$ cat src/rtl/bmlp_sched_pkg.sv
// Shared types and defaults for the binary-MLP layer scheduler.
package bmlp_sched_pkg;

  localparam int CNT_W_DEF = 16;

  typedef enum logic [2:0] {
    IDLE,
    LOAD,
    RUN,
    DRAIN,
    LEND,
    DONE
  } state_t;

endpackage

$ cat src/rtl/bmlp_step_counter.sv
// Clearable step counter: counts 0..end_count on en, wrapping to 0 after end_count.
module bmlp_step_counter #(
  parameter int CNT_W = 16
) (
  input  logic             clk,
  input  logic             rst,
  input  logic             clr,
  input  logic             en,
  input  logic [CNT_W-1:0] end_count,
  output logic [CNT_W-1:0] cur_count,
  output logic             fin
);

  assign fin = (cur_count == end_count);

  always_ff @(posedge clk or posedge rst) begin
    if (rst) begin
      cur_count <= '0;
    end else if (clr) begin
      cur_count <= '0;
    end else if (en) begin
      cur_count <= fin ? '0 : cur_count + CNT_W'(1);
    end
  end

endmodule

$ cat src/rtl/bmlp_layer_sched.sv
// Layer/neuron/word sequencer for the XNOR-popcount MAC datapath, with pipeline
// drain and ping-pong buffer swap between layers.
module bmlp_layer_sched
  import bmlp_sched_pkg::*;
#(
  parameter int CNT_W    = CNT_W_DEF,
  parameter int LAYER_W  = 2,
  parameter int PIPE_LAT = 2
) (
  input  logic               clk,
  input  logic               rst,
  input  logic               start,
  input  logic               abort,
  input  logic [LAYER_W-1:0] cfg_last_layer,
  input  logic [CNT_W-1:0]   cfg_in_words,
  input  logic [CNT_W-1:0]   cfg_out_neurons,
  input  logic               dp_ready,
  output logic               busy,
  output logic [LAYER_W-1:0] layer_idx,
  output logic [CNT_W-1:0]   neuron_idx,
  output logic [CNT_W-1:0]   word_idx,
  output logic               mac_en,
  output logic               acc_clr,
  output logic               neuron_done,
  output logic               layer_done,
  output logic               buf_swap,
  output logic               done
);

  localparam int DW = $clog2(PIPE_LAT + 1);

  state_t           state;
  state_t           nxt;
  logic [CNT_W-1:0] in_words_q;
  logic [CNT_W-1:0] out_neurons_q;
  logic [CNT_W-1:0] word_end;
  logic [CNT_W-1:0] neuron_end;
  logic [DW-1:0]    drain_cnt;
  logic             transfer;
  logic             word_fin;
  logic             neuron_fin;
  logic             cnt_clr;

  assign word_end    = in_words_q - CNT_W'(1);
  assign neuron_end  = out_neurons_q - CNT_W'(1);
  assign transfer    = mac_en & dp_ready;
  assign cnt_clr     = (state != RUN);
  assign acc_clr     = mac_en & (word_idx == '0);
  assign neuron_done = mac_en & word_fin;

  bmlp_step_counter #(.CNT_W(CNT_W)) u_word_cnt (
    .clk       (clk),
    .rst       (rst),
    .clr       (cnt_clr),
    .en        (transfer),
    .end_count (word_end),
    .cur_count (word_idx),
    .fin       (word_fin)
  );

  bmlp_step_counter #(.CNT_W(CNT_W)) u_neuron_cnt (
    .clk       (clk),
    .rst       (rst),
    .clr       (cnt_clr),
    .en        (transfer & word_fin),
    .end_count (neuron_end),
    .cur_count (neuron_idx),
    .fin       (neuron_fin)
  );

  always_comb begin
    nxt = state;
    if (abort) begin
      nxt = IDLE;
    end else begin
      case (state)
        IDLE:  if (start) nxt = LOAD;
        LOAD:  nxt = (cfg_in_words == '0 || cfg_out_neurons == '0) ? LEND : RUN;
        RUN:   if (transfer && word_fin && neuron_fin) nxt = DRAIN;
        DRAIN: if (drain_cnt == DW'(PIPE_LAT - 1)) nxt = LEND;
        LEND:  nxt = (layer_idx == cfg_last_layer) ? DONE : LOAD;
        DONE:  nxt = IDLE;
        default: nxt = IDLE;
      endcase
    end
  end

  // Outputs are registered from the next state so they line up with the state they describe.
  always_ff @(posedge clk or posedge rst) begin
    if (rst) begin
      state         <= IDLE;
      busy          <= 1'b0;
      mac_en        <= 1'b0;
      layer_done    <= 1'b0;
      buf_swap      <= 1'b0;
      done          <= 1'b0;
      layer_idx     <= '0;
      in_words_q    <= '0;
      out_neurons_q <= '0;
      drain_cnt     <= '0;
    end else begin
      state      <= nxt;
      busy       <= (nxt != IDLE);
      mac_en     <= (nxt == RUN);
      layer_done <= (nxt == LEND);
      buf_swap   <= (nxt == LEND);
      done       <= (nxt == DONE);
      drain_cnt  <= (state == DRAIN) ? drain_cnt + DW'(1) : '0;
      if (state == LOAD) begin
        in_words_q    <= cfg_in_words;
        out_neurons_q <= cfg_out_neurons;
      end
      if (nxt == IDLE) begin
        layer_idx <= '0;
      end else if (state == LEND && nxt == LOAD) begin
        layer_idx <= layer_idx + LAYER_W'(1);
      end
    end
  end

endmodule

$ cat config.mk
export PLATFORM = ihp-sg13g2
export DESIGN_NAME = bmlp_layer_sched
export DESIGN_NICKNAME = d
export VERILOG_FILES = /design/src/rtl/bmlp_sched_pkg.sv /design/src/rtl/bmlp_step_counter.sv /design/src/rtl/bmlp_layer_sched.sv
export SDC_FILE = /design/constraint.sdc
export NUM_CORES = 1
export LEC_CHECK = 0
export BUFFER_PORTS_ARGS = -buffer_cell sg13g2_buf_2
export CORE_MARGIN = 18
export CORE_UTILIZATION = 62
export CTS_CLUSTER_DIAMETER = 200
export CTS_CLUSTER_SIZE = 7
export DETAILED_ROUTE_END_ITERATION = 8
export PLACE_DENSITY_LB_ADDON = 0.25
export SYNTH_ARGS = -nofsm -noshare
export SYNTH_HDL_FRONTEND = slang
export SYNTH_SLANG_ARGS = --single-unit
export TNS_END_PERCENT = 100
$ cat constraint.sdc
create_clock -name clk -period 5.6 [get_ports clk]
set_clock_uncertainty 0.05 [all_clocks]
set_input_delay 0.56 -clock clk [delete_from_list [all_inputs] [get_ports clk]]
set_output_delay 0.56 -clock clk [all_outputs]
set_load 0.05 [all_outputs]
==> results of run 1 <==
[layer usage]
layer,track usage [%],vias to the layer above
Metal5,0,-
Metal1,-,2099
Metal2,27.5,1864
Metal4,0.137,8
Metal3,13.7,156
[stage by stage]
step                worst slack (ns)  power [mW]  std cells
floorplan                       3.46        1.06        530
global placement                3.28        1.10        600
detailed placement              3.15        1.11        600
CTS                             3.09        1.47        622
global route                    2.86        1.53        622
finish                          3.05        1.47        622
[worst max-delay path by stage]
stage                            endpoint  slack (ns)  depth (start not counted)
2_1_floorplan                 neuron_done        3.46                          6
3_3_place_gp   u_neuron_cnt.cur_count[14]        3.28                         11
3_5_place_dp   u_neuron_cnt.cur_count[14]        3.15                         11
4_1_cts                       neuron_done        3.09                          9
5_1_grt        u_neuron_cnt.cur_count[14]        2.86                         11
6_report       u_neuron_cnt.cur_count[14]        3.05                         11
[state kept, by name, indices dropped and copies added, names as in the netlist]
name / flops
buf_swap: 1
busy: 1
u_neuron_cnt.cur_count: 16
u_word_cnt.cur_count: 16
out_neurons_q: 16
drain_cnt: 2
mac_en: 1
in_words_q: 16
done: 1
layer_idx: 2
state: 3
[synthesized netlist by cell type, types with 5 or more instances]
library cell	number	area (um^2)
o21ai_1	25	227
a21oi_1	18	163
inv_1	23	125
and2_1	11	99.8
nor2_1	31	225
nor2b_1	17	154
and3_1	10	127
xor2_1	16	232
nor4_2	5	109
nor3_1	23	209
a221oi_1	5	72.6
buf_1	23	167
nand2b_1	11	99.8
mux2_1	35	635
xnor2_1	26	377
and4_1	5	72.6
buf_4	6	87.1
nand2_1	41	298
buf_2	10	90.7
dfrbpq_1	75	3670
or2_1	8	72.6
a22oi_1	6	65.1
nand3_1	37	336
nor4_1	19	207
nand4_1	23	250
[kinds of logic after synthesis]
| logic type | synth area share, % |
|---|---|
| compound gates | 6.99 |
| xor+xnor | 7.17 |
| flops | 43.2 |
| mux | 7.91 |
| buf+inv | 6.08 |
| simple gates | 28.7 |
[placed cells by master (no fill, tap or decap), drive strengths merged, types with 6 or more instances in the layout]
cell / Yosys / routed
xor2: 16 / 16
xnor2: 26 / 26
dfrbpq: 75 / 75
a22oi: 6 / 6
buf: 41 / 128
nand2: 41 / 41
or2: 8 / 8
inv: 23 / 28
nor2b: 17 / 17
nor3: 26 / 26
nand3: 37 / 37
nand4: 23 / 23
and3: 10 / 10
mux2: 35 / 35
nor4: 24 / 24
o21ai: 25 / 25
nor2: 31 / 31
and2: 11 / 11
a21oi: 20 / 20
nand2b: 11 / 11
[critical path: stages, from the launching register on]
cell and delay (ns):
dfrbpq_1 0.24, nor4_2 0.24, nand3_1 0.21, mux4_1 0.25, a22oi_1 0.10, nor4_2 0.30, and2_1 0.21, buf_1 0.18
buf_1 0.17, buf_1 0.18, nand2_1 0.15, o21ai_1 0.13
[final cells by class]
cell class	count	area, um^2
Clock buffer	17	392
Fill cell	627	3740
Multi-Input combinational cell	391	4320
Sequential cell	75	3670
Inverter	23	125
Clock inverter	5	27.2
Timing Repair Buffer	111	949
[power groups by stage]
stage	Sequential, mW	Combinational [mW]	Clock (mW)
2_1_floorplan	0.865	0.195	0
3_3_place_gp	0.883	0.214	0
3_5_place_dp	0.888	0.225	0
4_1_cts	0.882	0.226	0.364
5_1_grt	0.891	0.249	0.387
6_report	0.883	0.229	0.359
==> impl_metrics.env, run 1 <==
export IMPL_fp_dieH_um=153
export IMPL_dr_max_layer_used="Metal5"
export IMPL_cts_resized=0
export IMPL_arrival_ns=2.69
export IMPL_end_kind="flip-flop"
export IMPL_nWellTaps=0
export IMPL_power_frac_seq_pct=60.0
export IMPL_syn_num_nets=569
export IMPL_io_buffers=79
export IMPL_setup_violations=0
export IMPL_crit_type="reg2reg"
export IMPL_synth_area_per_cell_um2=16.1
export IMPL_rr_endpoint="u_neuron_cnt.cur_count[14]"
export IMPL_vias=4127
export IMPL_hold_viol_final=0
export IMPL_synth_cell_types=33
export IMPL_post_route_util_pct=71.7
export IMPL_fp_dieW_um=153
export IMPL_core_area_mm2=0.0132
export IMPL_drtIter0Drc=259
export IMPL_ant_nets=0
export IMPL_metal4_length_um=667
export IMPL_intPower_mw=1.16
export IMPL_cts_tree="built"
export IMPL_dp_hpwl_um=13500
export IMPL_wirelength_um=16800
export IMPL_slew_headroom_pct=85.5
export IMPL_hold_ws_ns=0.217
export IMPL_startpoint="in_words_q[3]"
export IMPL_rows=30
export IMPL_drv_fanout=1
export IMPL_cts_root_buf="buf_4"
export IMPL_cts_num_sinks=75
export IMPL_violations="fanout limit"
export IMPL_hold_end="drain_cnt[0]"
export IMPL_period_share_pct=45.5
export IMPL_hold_depth=1
export IMPL_min_from="drain_cnt[0]"
export IMPL_clkPwrFrac_pct=24.4
export IMPL_clk_transition_reported_paths_ns=0.03
export IMPL_worst_setup_path_start_kind="flip-flop"
export IMPL_grt_start_max_net_pins=17
export IMPL_grt_overflow=0
export IMPL_drive_gt1_share_pct=17.0
export IMPL_power_switching_mw=0.315
export IMPL_p_leak_nw=286
export IMPL_antenna_found_initial=0
export IMPL_drc=0
export IMPL_yosys_most_used_dff="dfrbpq_1"
export IMPL_grt_use_total_pct=9.87
export IMPL_r2r_start="in_words_q[3]"
export IMPL_syn_to_final_growth_pct=11.5
export IMPL_fin_nets=658
export IMPL_cts_hold_buffers=0
export IMPL_max_freq_ghz=0.393
export IMPL_cts_setup_buffers=0
export IMPL_placed_cell_area_mm2=0.00906
export IMPL_r2r_slack_ns=3.05
export IMPL_fin_setup_tns_ns=0
export IMPL_fin_crit_ns=2.55
export IMPL_numCtsBuffers=17
export IMPL_wl_metal2_um=9470
export IMPL_rsz0062_at_grt="false"
export IMPL_num_io_pins=80
export IMPL_tightest_slew_ns=0.363
export IMPL_cts_max_level=4
export IMPL_diodes=0
export IMPL_ir_worst_vdd_mv=4.13
export IMPL_start_util_pct=64.3
export IMPL_clock_path_buffers=2
export IMPL_gp_congestion=0.503
export IMPL_critPathRequiredTime_ns=5.74
export IMPL_switching_share_pct=21.4
export IMPL_routedWlPerCell_um=27.1
export IMPL_status="finished with violations"
export IMPL_final_area_mm2=0.00948
export IMPL_cp_max_fo=8
export IMPL_power_density_mw_per_mm2=155
export IMPL_synth_cells=530
export IMPL_dieArea_mm2=0.0235
export IMPL_yosys_warnings=1
export IMPL_hp_class="reg2reg"
export IMPL_firstDrtPassIters=4
export IMPL_ys_ff_latch=75
export IMPL_via_per_inst=6.64
export IMPL_clock_latency_ns=0.33
export IMPL_rr_worst_depth=11
export IMPL_pwr_share_comb_pct=15.6
export IMPL_synth_cell_area_mm2=0.00851
export IMPL_slew_violations=0
export IMPL_maxCapViolations=0
export IMPL_synth_seq_area_share_pct=43.2
export IMPL_wl_metal3_um=6690
export IMPL_grt_pass1_wl_um=27000
export IMPL_grt_pass1_vias=4065
(Power assumes the default switching activity.)
==> run 2, diff against run 1 <==
Settings changed: CORE_UTILIZATION 62 to 58.
Clock period 5.6 ns to 2.5 ns, I/O delays scaled along.
==> run 2 against run 1 <==
  * The run still ends with fanout limit unresolved
  * Register-to-register slack lost 2.8 ns
  * Clock power grew 130%
  * Die area grew 5.3%
  * Combinational power grew 120%
  * Cell area grew 0.40%
  * Power grew 120%
  * Core utilization shrank 4.3 points
  * Cell count grew 0.64%
  * Via count shrank 1.6%
  * Setup slack lost 2.8 ns
  * Clock-buffer cell count is the same
  * Largest cell class unchanged
==> impl_metrics.env, run 2 (synthesis gave the netlist of run 1 again) <==
export IMPL_status="finished with violations"
export IMPL_violations="fanout limit"
export IMPL_cts_resized=0
export IMPL_wirelength_um=16900
export IMPL_io_buffers=79
export IMPL_start_util_pct=60.3
export IMPL_drc=0
export IMPL_ir_worst_vdd_mv=3.66
export IMPL_drv_fanout=1
export IMPL_crit_type="reg2reg"
export IMPL_dp_hpwl_um=13600
export IMPL_metal4_length_um=585
export IMPL_worst_setup_path_start_kind="flip-flop"
export IMPL_fin_crit_ns=2.21
export IMPL_power_density_mw_per_mm2=347
export IMPL_arrival_ns=2.38
export IMPL_hold_viol_final=0
export IMPL_critPathRequiredTime_ns=2.66
export IMPL_grt_start_max_net_pins=17
export IMPL_clock_latency_ns=0.34
export IMPL_firstDrtPassIters=4
export IMPL_period_share_pct=88.6
export IMPL_clock_path_buffers=2
export IMPL_maxCapViolations=0
export IMPL_cts_max_level=4
export IMPL_fp_dieW_um=157
export IMPL_grt_use_total_pct=9.72
export IMPL_vias=4063
export IMPL_cp_max_fo=6
export IMPL_dp_cells=603
export IMPL_layout_commonest_cell="buf_2"
export IMPL_fp_dieH_um=157
export IMPL_fin_setup_tns_ns=0
export IMPL_rsz0062_at_grt="false"
export IMPL_end_kind="flip-flop"
export IMPL_numCtsBuffers=17
export IMPL_dr_max_layer_used="Metal4"
export IMPL_wl_metal3_um=7550
export IMPL_wl_metal2_um=8790
export IMPL_routedWlPerCell_um=27.0
export IMPL_hp_class="in2reg"
export IMPL_placed_cell_area_mm2=0.00909
export IMPL_final_area_mm2=0.00952
export IMPL_ant_nets=0
export IMPL_antenna_found_initial=0
export IMPL_cts_tree="built"
export IMPL_grt_overflow=0
export IMPL_via_per_inst=6.49
export IMPL_slew_violations=0
export IMPL_num_io_pins=80
export IMPL_drive_gt1_share_pct=16.9
export IMPL_grt_pass1_wl_um=27200
export IMPL_dieArea_mm2=0.0247
export IMPL_clk_transition_reported_paths_ns=0.03
export IMPL_gp_congestion=0.530
export IMPL_core_area_mm2=0.0141
export IMPL_diodes=0
export IMPL_cts_num_sinks=75
export IMPL_grt_pass1_vias=4180
export IMPL_slew_headroom_pct=83.5
export IMPL_fill_cells=702
export IMPL_stdcell_count=626
export IMPL_nWellTaps=0
export IMPL_drtIter0Drc=275
export IMPL_setup_violations=0
export IMPL_syn_to_final_growth_pct=11.9
export IMPL_tightest_slew_ns=0.415
export IMPL_p_leak_nw=338
export IMPL_max_freq_ghz=0.452
export IMPL_layout_common_cells="79 x buf_2, 75 x dfrbpq_1, 41 x nand2_1"
export IMPL_cts_root_buf="buf_4"
export IMPL_cts_hold_buffers=1
export IMPL_fin_nets=662
export IMPL_power_mw=3.30
export IMPL_rows=31
export IMPL_cts_setup_buffers=0
run 2: worst max-delay path: stages (launching register included):
cell	delay [ns]
dfrbpq_1	0.23
nor4_2	0.23
nand3_1	0.19
mux4_1	0.25
a22oi_1	0.11
nor4_2	0.33
and2_1	0.22
buf_1	0.14
buf_1	0.15
nand4_1	0.14
nand3_1	0.07
run 2: metrics by stage:
| stage | worst slack, ns | hold slack [ns] | util [%] |
|---|---|---|---|
| 2_1_floorplan | 0.637 | 0.193 | - |
| 3_3_place_gp | 0.437 | 0.204 | 64.4 |
| 3_5_place_dp | 0.336 | 0.206 | 64.4 |
| 4_1_cts | 0.314 | 0.0323 | 67.4 |
| 5_1_grt | 0.0796 | 0.0208 | 67.4 |
| 6_report | 0.286 | 0.0492 | 67.4 |
run 2: power by group:
group | total (mW) | internal [mW] | switching (mW)
sequential | 1.98 | 1.83 | 0.142
combinational | 0.510 | 0.269 | 0.241
clock | 0.816 | 0.488 | 0.328
total | 3.30 | 2.59 | 0.711
run 2: final timing paths:
path                                  startpoint                        end  slack (ns)  cells past startpoint
worst max-delay path               in_words_q[3]  u_neuron_cnt.cur_count[8]        0.29                     10
worst min-delay path            cfg_in_words[11]             in_words_q[11]        0.05                      3
worst max register to register     in_words_q[3]  u_neuron_cnt.cur_count[8]        0.29                     10
worst min register to register      drain_cnt[0]               drain_cnt[0]        0.22                      1
max in group asynchronous                    rst   u_word_cnt.cur_count[13]        1.52                      5
min in group asynchronous                    rst              in_words_q[1]        0.12                      2
run 2: layer usage:
metal | vias to the layer above | global-route usage, %
Metal5 | - | 0
Metal4 | 0 | 0.316
Metal3 | 105 | 15.1
Metal2 | 1847 | 24.5
Metal1 | 2111 | -
run 2: final cells by class:
type                       count  area (um^2)  area share, %
sequential                    75         3670           38.6
inverter                      23          125           1.31
clock inverter                 5         27.2          0.286
timing repair buffer         115          987           10.4
multi-input combinational    391         4320           45.3
clock buffer                  17          392           4.12
==> run 3, diff against run 2 <==
Settings changed: CORE_MARGIN 18 to default, CTS_BUF_LIST from default to sg13g2_buf_16.
==> run 3 against run 2 <==
  * The run still ends with fanout limit unresolved
  * Core utilization increased by 2.4 points
  * Cell area increased by 3.6%
  * Power increased by 17%
  * Clock power increased by 69%
  * Non-clock buffer count decreased by 5
  * Combinational power increased by 1%
  * Critical path depth unchanged
  * Setup slack got worse by 0.060 ns
  * Via count increased by 0.30%
  * Sequential power about the same
  * Global-route usage increased by 0.29 points
  * First-iteration DRC count increased by 13%
  * Largest power group unchanged
==> impl_metrics.env, run 3 (synthesis gave the netlist of run 1 again) <==
export IMPL_power_density_mw_per_mm2=393
export IMPL_slew_headroom_pct=84.7
export IMPL_fp_dieW_um=156
export IMPL_cts_max_level=4
export IMPL_firstDrtPassIters=4
export IMPL_critPathSlowestCell="nor4_2"
export IMPL_core_area_mm2=0.0141
export IMPL_dieArea_mm2=0.0244
export IMPL_diodes=0
export IMPL_clock_latency_ns=0.22
export IMPL_hold_ws_ns=0.129
export IMPL_tightest_slew_ns=0.384
export IMPL_fill_cells=652
export IMPL_num_io_pins=80
export IMPL_grt_pass1_vias=4208
export IMPL_antenna_found_initial=0
export IMPL_critPathRequiredTime_ns=2.54
export IMPL_period_share_pct=91.0
export IMPL_cts_tree="built"
export IMPL_fin_crit_ns=2.27
export IMPL_end_kind="flip-flop"
export IMPL_clk_transition_reported_paths_ns=0.02
export IMPL_dp_cells=599
export IMPL_fin_setup_tns_ns=0
export IMPL_drc=0
export IMPL_cp_top_family="simple AND/OR/NAND/NOR gates"
export IMPL_cp_max_fo=8
export IMPL_power_mw=3.88
export IMPL_rr_endpoint="u_neuron_cnt.cur_count[8]"
export IMPL_grt_overflow=0
export IMPL_grt_start_max_net_pins=17
export IMPL_wirelength_um=17300
export IMPL_numCtsBuffers=17
export IMPL_drv_fanout=1
export IMPL_cts_root_buf="buf_16"
export IMPL_slew_violations=0
export IMPL_fp_dieH_um=156
export IMPL_metal4_length_um=602
export IMPL_dp_hpwl_um=13400
export IMPL_r2r_start="in_words_q[4]"
export IMPL_gp_congestion=0.539
export IMPL_post_route_util_pct=69.9
export IMPL_status="finished with violations"
export IMPL_wl_metal3_um=7740
export IMPL_path_buf_inv=2
export IMPL_rows=31
export IMPL_violations="fanout limit"
export IMPL_hold_viol_final=0
export IMPL_cts_num_sinks=75
export IMPL_via_per_inst=6.56
export IMPL_hold_end="state[0]"
export IMPL_fin_nets=657
export IMPL_vias=4075
export IMPL_crit_path_cell_trace="nor4_2 -> nand3_1 -> mux4_1 -> a22oi_1 -> nor4_2 -> and2_1 -> buf_2 -> buf_1 -> nand4_1 -> nand3_1"
export IMPL_maxCapViolations=0
export IMPL_grt_pass1_wl_um=27700
export IMPL_cts_resized=0
export IMPL_startpoint="in_words_q[4]"
export IMPL_hp_class="in2reg"
export IMPL_layout_commonest_cell="buf_2"
export IMPL_drtIter0Drc=312
export IMPL_setup_violations=0
export IMPL_layout_common_cells="81 x buf_2, 75 x dfrbpq_1, 41 x nand2_1"
export IMPL_nWellTaps=0
export IMPL_grt_use_total_pct=10.0
export IMPL_stdcell_count=621
export IMPL_r2r_slack_ns=0.23
export IMPL_io_buffers=79
export IMPL_ir_worst_vdd_mv=5.22
export IMPL_syn_to_final_growth_pct=16.0
export IMPL_max_stage_delay_ns=0.32
export IMPL_min_from="abort"
export IMPL_drive_gt1_share_pct=17.6
export IMPL_routedWlPerCell_um=27.9
export IMPL_wl_metal2_um=8980
export IMPL_crit_type="reg2reg"
export IMPL_p_leak_nw=331
export IMPL_cts_hold_buffers=0
export IMPL_hold_depth=2
export IMPL_max_freq_ghz=0.440
export IMPL_arrival_ns=2.31
export IMPL_clock_path_buffers=2
export IMPL_rr_worst_depth=10
export IMPL_ant_nets=0
export IMPL_cts_setup_buffers=0
export IMPL_start_util_pct=60.3
export IMPL_rsz0062_at_grt="false"
export IMPL_worst_setup_path_start_kind="flip-flop"
run 3: cell type report:
cell class                      instances  area, um^2  area share, %
Inverter                               23         125           1.27
Clock inverter                          5        27.2          0.276
Timing Repair Buffer                  110         953           9.65
Sequential cell                        75        3670           37.2
Clock buffer                           17         771           7.82
Multi-Input combinational cell        391        4320           43.7
run 3: how the worst max path moves through the flow:
stage / end / slack [ns] / cells after the start
global placement: u_neuron_cnt.cur_count[8] / 0.36 / 10
CTS: u_neuron_cnt.cur_count[8] / 0.25 / 10
global route: u_neuron_cnt.cur_count[8] / 0.005 / 10
detailed placement: u_neuron_cnt.cur_count[8] / 0.25 / 10
floorplan: mac_en / 0.64 / 9
finish: u_neuron_cnt.cur_count[8] / 0.23 / 10
run 3: routing by layer:
metal / GRT usage (%) / up-vias / share of wire [%]
Metal4: 0.150 / 0 / 3.5
Metal1: - / 2094 / -
Metal2: 25.2 / 1867 / 52
Metal5: 0 / - / 0
Metal3: 15.7 / 114 / 45
run 3: stage by stage:
stage                     area [um^2]  setup WS, ns
after floorplan                  8510         0.637
after global placement           9070         0.362
after detailed placement         9070         0.254
after CTS                        9870         0.248
after global routing             9870       0.00510
final                            9870         0.225
run 3: power breakdown:
group | internal [mW] | switching, mW
clock network | 0.984 | 0.399
logic | 0.269 | 0.247
registers | 1.84 | 0.139
total | 3.09 | 0.786
run 3: worst reg2reg max path: cells and delay by family (launching register included):
family | cells | stage delay, ns
AND/OR/NAND/NOR | 6 | 1.20
buffers and inverters | 2 | 0.34
multiplexers | 1 | 0.24
flip-flops | 1 | 0.22
AO/OA/AOI/OAI | 1 | 0.10
